$ cat config.mk
export PLATFORM = ihp-sg13g2
export DESIGN_NAME = pipeline_control_unit_flat
export DESIGN_NICKNAME = d
export VERILOG_FILES = /design/src/rtl/pipeline_pkg.sv /design/src/rtl/pipeline_control_unit_if.sv /design/src/rtl/sat_counter.sv /design/src/rtl/pipeline_control_unit.sv /design/src/flat_wrapper.sv
export SDC_FILE = /design/constraint.sdc
export NUM_CORES = 1
export LEC_CHECK = 0
export ABC_CLOCK_PERIOD_IN_PS = 1940
export BUFFER_PORTS_ARGS = -buffer_cell sg13g2_buf_1
export CAP_MARGIN = 30
export CORE_MARGIN = 20
export CORE_UTILIZATION = 45
export CTS_BUF_LIST = sg13g2_buf_8
export DETAILED_ROUTE_END_ITERATION = 16
export GPL_ROUTABILITY_DRIVEN = 0
export PLACE_DENSITY_LB_ADDON = 0.3
export RECOVER_POWER = 100
export SYNTH_ARGS = -nofsm -noshare
export SYNTH_HDL_FRONTEND = slang
export SYNTH_HIERARCHICAL = 1
export SYNTH_SLANG_ARGS = --single-unit
$ cat constraint.sdc
create_clock -name clk -period 1.94 [get_ports clk]
set_input_delay 0.388 -clock clk [delete_from_list [all_inputs] [get_ports clk]]
set_output_delay 0.388 -clock clk [all_outputs]
set_load 0.05 [all_outputs]
$ cat src/rtl/pipeline_pkg.sv
// Shared types and constants for the pipeline control unit.
// Stall request encodings come from the hazard unit; PC state covers multi-cycle holds.
package pipeline_pkg;

    typedef enum logic {
        RUN  = 1'b0,
        HOLD = 1'b1
    } pc_state_t;

    localparam logic [1:0] STALL_NONE = 2'd0;
    localparam logic [1:0] STALL_ONE  = 2'd1;
    localparam logic [1:0] STALL_TWO  = 2'd2;

endpackage

$ cat src/rtl/pipeline_control_unit_if.sv
// Hazard-unit requests in, pipeline register controls and perf counters out.
// master = hazard side / observer, slave = pipeline_control_unit.
interface pipeline_control_unit_if #(
    parameter int CNT_WIDTH = 32
);
    logic [1:0]           stall_req;
    logic                 flush_req;
    logic                 mispredict;
    logic                 pc_write_en;
    logic                 if_id_write_en;
    logic                 if_id_flush;
    logic                 id_ex_bubble;
    logic                 stalling;
    logic [CNT_WIDTH-1:0] stall_cycles;
    logic [CNT_WIDTH-1:0] mispredict_count;

    modport master (
        output stall_req, flush_req, mispredict,
        input  pc_write_en, if_id_write_en, if_id_flush, id_ex_bubble,
               stalling, stall_cycles, mispredict_count
    );

    modport slave (
        input  stall_req, flush_req, mispredict,
        output pc_write_en, if_id_write_en, if_id_flush, id_ex_bubble,
               stalling, stall_cycles, mispredict_count
    );
endinterface

$ cat src/rtl/sat_counter.sv
// Up-counter that sticks at all-ones instead of wrapping; synchronous clear wins.
module sat_counter #(
    parameter int WIDTH = 32
) (
    input  logic             clk,
    input  logic             clr,
    input  logic             inc,
    output logic [WIDTH-1:0] count
);
    localparam logic [WIDTH-1:0] ONE = WIDTH'(1);

    always_ff @(posedge clk) begin
        if (clr)
            count <= '0;
        else if (inc && (count != '1))
            count <= count + ONE;
    end
endmodule

$ cat src/rtl/pipeline_control_unit.sv
// Turns hazard-unit stall/flush/mispredict requests into PC, IF/ID and ID/EX controls,
// stretching 2-cycle stalls through a HOLD state and counting stalls and mispredicts.
module pipeline_control_unit
    import pipeline_pkg::*;
#(
    parameter int CNT_WIDTH = 32
) (
    input  logic                    clk,
    input  logic                    rst,
    pipeline_control_unit_if.slave  bus
);
    pc_state_t  state, state_nx;
    logic       rem, rem_nx;
    logic [1:0] req_len;
    logic       stall_now;
    logic       accept_flush;

    assign req_len      = (bus.stall_req > STALL_TWO) ? STALL_TWO : bus.stall_req;
    assign stall_now    = (state == HOLD) || (req_len != STALL_NONE);
    assign accept_flush = bus.flush_req && !stall_now;

    always_ff @(posedge clk) begin
        if (rst) begin
            state <= RUN;
            rem   <= 1'b0;
        end else begin
            state <= state_nx;
            rem   <= rem_nx;
        end
    end

    // A fresh 2-cycle request during HOLD re-arms HOLD so the longest request wins.
    always_comb begin
        state_nx = state;
        rem_nx   = rem;
        case (state)
            RUN: begin
                if (req_len == STALL_TWO) begin
                    state_nx = HOLD;
                    rem_nx   = 1'b0;
                end
            end
            HOLD: begin
                if (rem || (req_len == STALL_TWO)) begin
                    state_nx = HOLD;
                    rem_nx   = 1'b0;
                end else begin
                    state_nx = RUN;
                end
            end
            default: state_nx = RUN;
        endcase
    end

    // Flush is masked while stalling: branch resolution in ID would see stale operands.
    always_comb begin
        bus.pc_write_en    = 1'b1;
        bus.if_id_write_en = 1'b1;
        bus.if_id_flush    = 1'b0;
        bus.id_ex_bubble   = 1'b0;
        bus.stalling       = 1'b0;
        if (rst) begin
            bus.pc_write_en    = 1'b0;
            bus.if_id_write_en = 1'b0;
            bus.if_id_flush    = 1'b1;
            bus.id_ex_bubble   = 1'b1;
        end else if (stall_now) begin
            bus.pc_write_en    = 1'b0;
            bus.if_id_write_en = 1'b0;
            bus.id_ex_bubble   = 1'b1;
            bus.stalling       = 1'b1;
        end else if (accept_flush) begin
            bus.if_id_flush    = 1'b1;
        end
    end

    sat_counter #(.WIDTH(CNT_WIDTH)) u_stall_cnt (
        .clk   (clk),
        .clr   (rst),
        .inc   (stall_now),
        .count (bus.stall_cycles)
    );

    sat_counter #(.WIDTH(CNT_WIDTH)) u_mp_cnt (
        .clk   (clk),
        .clr   (rst),
        .inc   (bus.mispredict && !stall_now),
        .count (bus.mispredict_count)
    );
endmodule

$ cat src/flat_wrapper.sv
// flat-port wrapper written by rule: the top's interface ports become plain ports
module pipeline_control_unit_flat import pipeline_pkg::*;
#(
    parameter int CNT_WIDTH = 32
)
  (clk, rst, bus_stall_req, bus_flush_req, bus_mispredict, bus_pc_write_en, bus_if_id_write_en, bus_if_id_flush, bus_id_ex_bubble, bus_stalling, bus_stall_cycles, bus_mispredict_count);
  pipeline_control_unit_if #(.CNT_WIDTH(CNT_WIDTH)) bus_i ();
  input  logic clk;
  input  logic rst;
  input wire logic [$bits(bus_i.stall_req)-1:0] bus_stall_req;
  input wire logic [$bits(bus_i.flush_req)-1:0] bus_flush_req;
  input wire logic [$bits(bus_i.mispredict)-1:0] bus_mispredict;
  output wire logic [$bits(bus_i.pc_write_en)-1:0] bus_pc_write_en;
  output wire logic [$bits(bus_i.if_id_write_en)-1:0] bus_if_id_write_en;
  output wire logic [$bits(bus_i.if_id_flush)-1:0] bus_if_id_flush;
  output wire logic [$bits(bus_i.id_ex_bubble)-1:0] bus_id_ex_bubble;
  output wire logic [$bits(bus_i.stalling)-1:0] bus_stalling;
  output wire logic [$bits(bus_i.stall_cycles)-1:0] bus_stall_cycles;
  output wire logic [$bits(bus_i.mispredict_count)-1:0] bus_mispredict_count;
  assign bus_i.stall_req = bus_stall_req;
  assign bus_i.flush_req = bus_flush_req;
  assign bus_i.mispredict = bus_mispredict;
  assign bus_pc_write_en = bus_i.pc_write_en;
  assign bus_if_id_write_en = bus_i.if_id_write_en;
  assign bus_if_id_flush = bus_i.if_id_flush;
  assign bus_id_ex_bubble = bus_i.id_ex_bubble;
  assign bus_stalling = bus_i.stalling;
  assign bus_stall_cycles = bus_i.stall_cycles;
  assign bus_mispredict_count = bus_i.mispredict_count;
  pipeline_control_unit #(.CNT_WIDTH(CNT_WIDTH)) u_core (.clk(clk), .rst(rst), .bus(bus_i));
endmodule
==> results of run 1 <==
## Yosys cell counts (4+ instances only)
master,instances
o21ai_1,38
nor3_1,14
nand4_1,24
nor2b_1,6
or3_2,14
and3_1,6
a21oi_2,8
inv_1,25
nand2b_1,5
xor2_1,10
nand2_1,26
and4_2,4
nand3_1,22
or3_1,10
a21oi_1,28
buf_1,9
or2_1,4
xnor2_1,10
a221oi_1,4
nor2_1,29
and2_1,13
nor4_1,4
dfrbpq_1,65
## sequential cells by signal (all words and copies together), names as in the netlist
name                      flops
u_core/state                  1
u_core/u_mp_cnt/count        32
u_core/u_stall_cnt/count     32
## metrics by stage
stage / util (%) / cells
6_report: 56.8 / 580
5_1_grt: 56.8 / 580
4_1_cts: 57.2 / 580
3_5_place_dp: 53.7 / 548
3_3_place_gp: 53.7 / 548
2_1_floorplan: - / 459
## final cells by class
cell class	count	area share, %
multi-input combinational	289	36.8
sequential	65	40.0
timing repair buffer	104	9.48
tie	65	5.93
clock buffer	17	5.04
clock inverter	15	1.03
inverter	25	1.71
## power by group through the flow
stage,sequential [mW],combinational (mW),clock [mW]
global placement,1.85,0.0879,0
finish,1.84,0.0887,1.06
detailed placement,1.85,0.0891,0
global route,1.84,0.0996,1.14
floorplan,1.86,0.0522,0
CTS,1.83,0.0895,1.09
## worst register-to-register path: cells and delay by family, from the launching register on
kind | cells | stage delay, ps
DFF | 1 | 230
buffers and inverters | 2 | 320
and+or+nand+nor | 2 | 610
AOI/OAI and AO/OA | 3 | 330
## worst max path at each step
stage / startpoint / end / slack [ps] / cells after the start
4_1_cts: bus_stall_req[1] / u_core/u_mp_cnt/count[27] / 340 / 9
2_1_floorplan: bus_stall_req[1] / u_core/u_mp_cnt/count[27] / 230 / 9
6_report: bus_stall_req[1] / u_core/u_mp_cnt/count[27] / 310 / 9
5_1_grt: bus_stall_req[1] / u_core/u_mp_cnt/count[24] / 200 / 8
3_3_place_gp: bus_stall_req[1] / u_core/u_mp_cnt/count[27] / 140 / 9
3_5_place_dp: bus_stall_req[1] / u_core/u_mp_cnt/count[27] / 110 / 9
## cells by family after synthesis
group	Yosys count	synth area share (%)
and+or+nand+nor	190	29.4
AOI/OAI and AO/OA	79	12.1
DFF	65	49.1
buffers and inverters	40	4.56
xor gates and xnor gates	20	4.48
other	3	0.336
## layer usage
| metal | part of all wire (%) | up-vias | GRT usage [%] |
|---|---|---|---|
| Metal5 | 0 | - | 0 |
| Metal4 | 2.2 | 0 | 0.0706 |
| Metal3 | 43 | 66 | 10.0 |
| Metal2 | 54 | 1452 | 17.5 |
| Metal1 | - | 1747 | - |
==> results by group, run 1 <==
Status
  – Outcome: complete, but fails checks
  – Failing checks: max-fanout violations

Cells and area
  – Nets: 573
  – Area of the multi-input gates: 0.00293 sq mm
  – Fillers: 794
  – Share of cells above drive strength 1: 6.55%
  – P&R area growth vs syn: 22.8%
  – Most common cell after layout, fill and taps aside: buf_1
  – Most frequent cells in the layout: buf_1, dfrbpq_1, tiehi
  – Finished Cell Area: 0.00796 sq mm
  – Diodes inserted: 0
  – Storage cell area: 0.00318 sq mm

Yosys
  – Dominant cell type by area after synthesis: dfrbpq_1
  – Mapped Cells: 397
  – Seq/Total Area, Yosys: 49.1%
  – Synth Warn #: 6
  – Avg Inst Size Synth: 16.3 sq um
  – Top cell type's share of synthesized area: 49.1%
  – Top_reg_cell synth: dfrbpq_1
  – Synth cell types: 32
  – Ranking of synthesized cells by area: dfrbpq_1, o21ai_1, nand4_1
  – Synth Cell Area: 0.00648 sq mm
  – Yosys reg bits: 65

Clocking
  – TritonCTS Buffers: 17
  – Clock root buffer: buf_8
  – CTS tree: done
  – CTS H-Tree Depth: 4
  – Clock Sinks: 65
  – Max clock buf depth: 2
  – CTS-repair resized insts: 0
  – Clock transition at path regs: 30 ps
  – Worst-Skew Late Latency: 220 ps
  – Setup bufs post-CTS: 0
  – Hold Buf Count CTS: 0

Worst hold path
  – Hold Startpoint: u_core/u_mp_cnt/count[4]
  – WHS Path Cells: 2
  – Hold Crit Class: reg -> reg
  – Hold EP: u_core/u_mp_cnt/count[4]

Worst setup path
  – Crit. End Element: register
  – Worst path required time: 2040 ps
  – CP startpoint kind: primary input
  – Highest-delay cell along the critical path: nor4_2
  – Reg-to-reg endpoint: u_core/u_stall_cnt/count[11]
  – Worst path max stage delay: 310 ps
  – Critical Path Fanout Max: 7
  – Worst reg2reg setup slack: 330 ps
  – Most Frequent Cell on Critical Path: buf_1
  – Cell family with most CP delay: simple AND/OR/NAND/NOR gates
  – Worst path cell trace: buf_1 > nor3_1 > and2_1 > nand2_1 > nor4_2 > nand4_1 > buf_1 > or3_2 > a21oi_1
  – Reg2reg path depth: 7
  – Arr. time, crit path: 1730 ps
  – R2r startpoint: u_core/u_stall_cnt/count[26]
  – Crit path buffers/inverters: 2
  – Setup CP Type: in -> reg

Drt
  – DRC: 0
  – Metal4 WL: 272 um
  – Vias per cell: 5.63
  – Total Routed Length: 12.1 mm
  – 1st-iter DRT viols: 200
  – Metal3 wire length: 5.25 mm
  – Routed length per instance: 20.9 um
  – First-pass DRT Iterations: 4
  – WL Metal2: 6.60 mm
  – Final antenna-violating net count: 0
  – Vias: 3,265

STA
  – Final Hold Viols: 0
  – Slew margin rel.: 84.8%
  – Setup violators final: 0
  – Final setup margin: 305 ps
  – Minimum hold slack: 319 ps
  – Fmax: 0.612 GHz
  – RSZ-0062 raised after global routing: false
  – Post-layout minimum cycle time: 1630 ps
  – Max-slew violations: 0
  – Final cycle utilization of the critical path: 84.3%
  – Setup TNS Final: 0 ps
  – Pin slew with the least headroom to its limit: 381 ps
  – Max-fanout violation count: 1
  – Clk_skew: 2.91 ps

Floorplanning
  – Initial Utilization: 46.3%
  – Row cnt: 31
  – Well Taps: 0
  – Die Wd: 160 um
  – Core Area: 0.0140 sq mm
  – Die Span Y: 160 um
  – Num ports: 75
  – Die Footprint: 0.0256 sq mm

Power
  – Worst VDD drop: 6870 uV
  – Clock power share: 35.5%
  – Sw Ratio: 15.9%
  – Total power: 2.98 mW
  – Leak: 406 nW
  – Combinational share of power: 3.0%
  – Power Dens Cells: 375 mW/mm^2
  – Net Sw Power: 0.476 mW
  – Flop pwr share: 61.5%
  – P_int: 2.51 mW

Flow run
  – Max-Cap Viols: 0

Placed design
  – Pre-CTS WS: 113 ps
  – Port Buffer Count: 74
  – Post-DP HPWL: 9.52 mm
  – Placed inst area: 0.00753 sq mm

Global routing
  – GR Overflow Total: 0
  – Largest net degree at the start of global routing: 17
  – Initial antenna violation count: 0
  – Gr usage total: 6.66%
  – First-pass GRT wire length: 19.9 mm
  – Vias in the first global route: 3,158
Note: power is estimated with default switching activity, not from simulation.
==> run 2: changes to the inputs <==
--- a/config.mk
+++ b/config.mk
@@ -5,7 +5,7 @@
 export SDC_FILE = /design/constraint.sdc
 export NUM_CORES = 1
 export LEC_CHECK = 0
-export ABC_CLOCK_PERIOD_IN_PS = 1940
+export ABC_CLOCK_PERIOD_IN_PS = 1500
 export BUFFER_PORTS_ARGS = -buffer_cell sg13g2_buf_1
 export CAP_MARGIN = 30
 export CORE_MARGIN = 20
==> constraint.sdc (replaced) <==
create_clock -name clk -period 1.5 [get_ports clk]
set_input_delay 0.3 -clock clk [delete_from_list [all_inputs] [get_ports clk]]
set_output_delay 0.3 -clock clk [all_outputs]
set_load 0.05 [all_outputs]
==> run 2 against run 1 <==
Compared with the run above:
- the run still ends with max-fanout violations unresolved
- sequential share of layout area shrank 1.1 points
- total power is 29% higher
- utilization rose by 1.8 points
- flip-flop and latch count did not move
- critical path type is now reg -> reg
==> results by group, run 2 (same netlist as run 1, synthesis figures left out) <==
Status
  – Outcome: complete, but fails checks
  – Failing checks: max-fanout violations

Worst setup path
  – Crit. End Element: register
  – CP startpoint kind: register
  – Arr. time, crit path: 1490 ps
  – Crit path buffers/inverters: 4
  – Cell family with most CP delay: simple AND/OR/NAND/NOR gates
  – Highest-delay cell along the critical path: nor4_1
  – Worst path cell trace: nor3_2 > buf_1 > inv_1 > nand2_1 > nor4_1 > buf_4 > nand4_1 > buf_4 > or3_2 > a21oi_1
  – Worst path max stage delay: 190 ps
  – Worst path required time: 1600 ps
  – Most Frequent Cell on Critical Path: buf_4
  – Setup CP Type: reg -> reg
  – Critical Path Fanout Max: 7

Clocking
  – CTS tree: done
  – Clock transition at path regs: 30 ps
  – Clock root buffer: buf_8
  – CTS H-Tree Depth: 4
  – Worst-Skew Late Latency: 220 ps
  – Clock Sinks: 65
  – CTS-repair resized insts: 0
  – TritonCTS Buffers: 17
  – Max clock buf depth: 2

Drt
  – Metal3 wire length: 5.40 mm
  – Routed length per instance: 20.2 um
  – First-pass DRT Iterations: 4
  – WL Metal2: 6.32 mm
  – Total Routed Length: 12.1 mm
  – 1st-iter DRT viols: 137
  – Vias per cell: 5.55
  – Metal4 WL: 367 um
  – Vias: 3,325
  – Uppermost routed layer: Metal4
  – Final antenna-violating net count: 0
  – DRC: 0

STA
  – Max-fanout violation count: 1
  – Max-slew violations: 0
  – Final Hold Viols: 0
  – Post-layout minimum cycle time: 1390 ps
  – Pin slew with the least headroom to its limit: 279 ps
  – Fmax: 0.718 GHz
  – Slew margin rel.: 88.9%
  – RSZ-0062 raised after global routing: false
  – Final cycle utilization of the critical path: 92.8%
  – Clk_skew: 3.99 ps
  – Setup violators final: 0
  – Final setup margin: 108 ps

Cells and area
  – Diodes inserted: 0
  – Fillers: 796
  – Nets: 592
  – P&R area growth vs syn: 26.7%
  – Most frequent cells in the layout: buf_1, tiehi, dfrbpq_1
  – Biggest regs: u_core/u_mp_cnt/count: 32 flops, u_core/u_stall_cnt/count: 32 flops, u_core/state: 1 flops
  – Most common cell after layout, fill and taps aside: buf_1
  – Storage cell area: 0.00319 sq mm
  – Share of cells above drive strength 1: 9.68%
  – Area of the multi-input gates: 0.00295 sq mm
  – Post-route insts no fill: 599

Placed design
  – Port Buffer Count: 74
  – Number of cells after detailed placement: 565
  – Pre-CTS WS: -56.5 ps
  – Post-DP HPWL: 9.58 mm

Global routing
  – Vias in the first global route: 3,265
  – GR Overflow Total: 0
  – Largest net degree at the start of global routing: 17
  – Initial antenna violation count: 0
  – First-pass GRT wire length: 19.5 mm
  – Gr usage total: 6.49%

Floorplanning
  – Well Taps: 0
  – Num ports: 75
  – Initial Utilization: 46.3%
  – Die Footprint: 0.0256 sq mm
  – Core Area: 0.0140 sq mm
  – Die Span Y: 160 um
  – Die Wd: 160 um
  – Row cnt: 31

Power
  – Power Dens Cells: 469 mW/mm^2
  – Total power: 3.85 mW
  – Worst VDD drop: 7180 uV
  – Leak: 391 nW

Worst hold path
  – Hold Crit Class: in -> reg

Flow run
  – Max-Cap Viols: 0
[run 2: cell types whose count changed in the layout (fill, tap and decap cells not counted), moves of 2 or more]
cell	before	now
buf_1	104	113
a21oi_2	1	5
dfrbpq_2	0	5
buf_8	17	19
dfrbpq_1	65	60
a21oi_1	35	31
buf_4	0	8
[run 2: area by class of cell]
type                            instances  share of cell area, %
Inverter                               25                   1.66
Timing Repair Buffer                  123                   12.0
Tie cell                               65                   5.74
Clock buffer                           17                   4.88
Sequential cell                        65                   38.9
Multi-Input combinational cell        289                   35.9
Clock inverter                         15                  0.994
[run 2: worst paths after layout]
path	from	endpoint	slack [ps]	cells past startpoint
worst min register to register	u_core/u_stall_cnt/count[4]	u_core/u_stall_cnt/count[4]	320	2
worst max register to register	u_core/state	u_core/u_stall_cnt/count[27]	110	10
worst min-delay path	bus_stall_req[1]	u_core/state	310	3
worst max-delay path	u_core/state	u_core/u_stall_cnt/count[27]	110	10
[run 2: layer usage]
| metal | vias to the layer above | global-route usage (%) |
|---|---|---|
| Metal1 | 1779 | - |
| Metal4 | 0 | 0 |
| Metal3 | 83 | 10.3 |
| Metal2 | 1463 | 16.4 |
| Metal5 | - | 0 |
[run 2: report_power, final]
part | internal, mW | switching [mW]
clock | 0.853 | 0.502
combinational | 0.0336 | 0.0879
sequential | 2.36 | 0.0111
total | 3.25 | 0.601
[run 2: worst register-to-register path, delay by kind of cell (launching register included)]
| family | cells | stage delay (ps) |
|---|---|---|
| AND/OR/NAND/NOR | 5 | 600 |
| buffers and inverters | 4 | 430 |
| flip-flops | 1 | 180 |
| AO/OA/AOI/OAI | 1 | 70 |
[run 2: per-stage QoR]
step / setup TNS (ps) / hold WS [ps] / utilization (%) / area, sq um
after floorplan: -8.50 / 353 / - / 6980
final: 0 / 309 / 58.6 / 8210
after detailed placement: -387 / 308 / 55.7 / 7800
after global placement: -137 / 306 / 55.7 / 7800
after global routing: 0 / 326 / 58.6 / 8210
after CTS: 0 / 301 / 59.1 / 8280
[run 2: what timing repair did]
| item | CTS | global route |
|---|---|---|
| setup buffers | 0 | 2 |
| endpoints found under the hold margin | 0 | 0 |
| hold buffers | 0 | 0 |
| endpoints found under the setup margin | 0 | 7 |
==> run 3: changes to the inputs <==
--- a/config.mk
+++ b/config.mk
@@ -8,11 +8,13 @@
 export ABC_CLOCK_PERIOD_IN_PS = 1500
 export BUFFER_PORTS_ARGS = -buffer_cell sg13g2_buf_1
 export CAP_MARGIN = 30
+export CORE_ASPECT_RATIO = 0.9
 export CORE_MARGIN = 20
 export CORE_UTILIZATION = 45
 export CTS_BUF_LIST = sg13g2_buf_8
 export DETAILED_ROUTE_END_ITERATION = 16
 export GPL_ROUTABILITY_DRIVEN = 0
+export MAX_ROUTING_LAYER = Metal4
 export PLACE_DENSITY_LB_ADDON = 0.3
 export RECOVER_POWER = 100
 export SYNTH_ARGS = -nofsm -noshare
==> run 3 against run 2 <==
Compared with the run above:
- the flow still finishes with violations (max-fanout violations)
- sequential power about the same
- hold slack worse by 36 ps
- non-clock buffer count up 5
- combinational power about the same
- flip-flop and latch count unchanged
- global-route usage up 3.1 points
- via count down 0.69%
- utilization up 1.0 points
- critical path type unchanged
- largest cell class unchanged
==> results by group, run 3 (same netlist as run 1, synthesis figures left out) <==
STA
  – Clk_skew: 4.29 ps
  – Max-slew violations: 0
  – Final setup margin: 76.0 ps
  – Final cycle utilization of the critical path: 94.9%
  – Post-layout minimum cycle time: 1420 ps
  – Pin slew with the least headroom to its limit: 241 ps
  – Fmax: 0.702 GHz
  – Max-fanout violation count: 1
  – Slew margin rel.: 90.4%
  – Final Hold Viols: 0
  – Setup violators final: 0

Status
  – Failing checks: max-fanout violations
  – Outcome: complete, but fails checks

Clocking
  – Worst-Skew Late Latency: 230 ps
  – TritonCTS Buffers: 17
  – Max clock buf depth: 2
  – Hold Buf Count CTS: 0
  – Clock root buffer: buf_8
  – CTS H-Tree Depth: 4
  – CTS tree: done
  – Clock transition at path regs: 30 ps
  – Clock Sinks: 65

Cells and area
  – P&R area growth vs syn: 27.4%
  – Post-route insts no fill: 604
  – Diodes inserted: 0
  – Most common cell after layout, fill and taps aside: buf_1
  – Biggest regs: u_core/u_mp_cnt/count: 32 flops, u_core/u_stall_cnt/count: 32 flops, u_core/state: 1 flops
  – Most frequent cells in the layout: buf_1, tiehi, dfrbpq_1
  – Share of cells above drive strength 1: 10.8%
  – Final core occ: 59.6%
  – Nets: 597
  – Finished Cell Area: 0.00825 sq mm

Floorplanning
  – Die Footprint: 0.0256 sq mm
  – Die Span Y: 154 um
  – Num ports: 75
  – Core Area: 0.0138 sq mm
  – Initial Utilization: 46.8%
  – Row cnt: 29
  – Well Taps: 0
  – Die Wd: 167 um

Worst hold path
  – Hold Crit Class: in -> reg

Drt
  – Total Routed Length: 12.7 mm
  – Final antenna-violating net count: 0
  – Vias per cell: 5.47
  – Routed length per instance: 21.0 um
  – DRC: 0
  – First-pass DRT Iterations: 4
  – Vias: 3,302
  – 1st-iter DRT viols: 168

Worst setup path
  – Critical Path Fanout Max: 7
  – Crit. End Element: register
  – Setup CP Type: reg -> reg
  – CP startpoint kind: register
  – Arr. time, crit path: 1520 ps
  – Worst path required time: 1600 ps

Placed design
  – Port Buffer Count: 74
  – Number of cells after detailed placement: 566
  – Pre-CTS WS: -91.3 ps
  – Placed inst area: 0.00776 sq mm
  – Post-DP HPWL: 9.86 mm

Power
  – Leak: 382 nW
  – Total power: 3.88 mW
  – Worst VDD drop: 9400 uV
  – Power Dens Cells: 470 mW/mm^2

Flow run
  – Max-Cap Viols: 0

Global routing
  – First-pass GRT wire length: 20.6 mm
  – GR Overflow Total: 0
  – Vias in the first global route: 3,315
  – Largest net degree at the start of global routing: 17
  – Initial antenna violation count: 0
  – Gr usage total: 9.62%
-- run 3: changes by cell type in the layout (fill, tap and decap cells not counted), sizes merged --
cell  delta
buf      +5
-- run 3: path summary, 6_finish.rpt --
check	depth (start not counted)	slack [ps]	start	to
min	2	270	rst	u_core/state
max reg2reg	6	80	u_core/u_stall_cnt/count[1]	u_core/u_stall_cnt/count[27]
min reg2reg	2	320	u_core/u_mp_cnt/count[18]	u_core/u_mp_cnt/count[18]
max	6	80	u_core/u_stall_cnt/count[1]	u_core/u_stall_cnt/count[27]
-- run 3: layout make-up --
cell class	instances	area, sq um
Clock inverter	15	81.6
Multi-Input combinational cell	289	2980
Sequential cell	65	3190
Timing Repair Buffer	128	992
Tie cell	65	472
Clock buffer	17	401
Inverter	25	136
Fill cell	766	5580
-- run 3: critical path: stages, from the launching register on --
cell and delay [ps]:
dfrbpq_1 260, nand4_1 210, nor4_2 240, nand4_1 220
buf_4 140, or3_2 160, a21oi_1 70
-- run 3: per-layer routing --
metal   GRT usage [%]  routed length [um]  part of all wire (%)
Metal2           17.5                6620                    52
Metal3           10.9                5760                    45
Metal4              0                 292                   2.3
Metal5              -                   0                     0
-- run 3: metrics by stage --
| step | setup TNS [ps] | hold slack, ps |
|---|---|---|
| global route | -19.0 | 266 |
| detailed placement | -714 | 311 |
| floorplan | -8.50 | 353 |
| CTS | 0 | 265 |
| global placement | -112 | 301 |
| finish | 0 | 273 |
-- run 3: power by group --
part,internal (mW),switching (mW),total [mW]
clock,0.853,0.529,1.38
sequential,2.36,0.0126,2.38
combinational,0.0291,0.0894,0.119
total,3.24,0.631,3.88
-- run 3: what timing repair did --
action,in CTS,in global routing
setup buffers,0,6
resized for setup,0,2
endpoints found under the setup margin,0,13
hold endpoints to repair,0,0
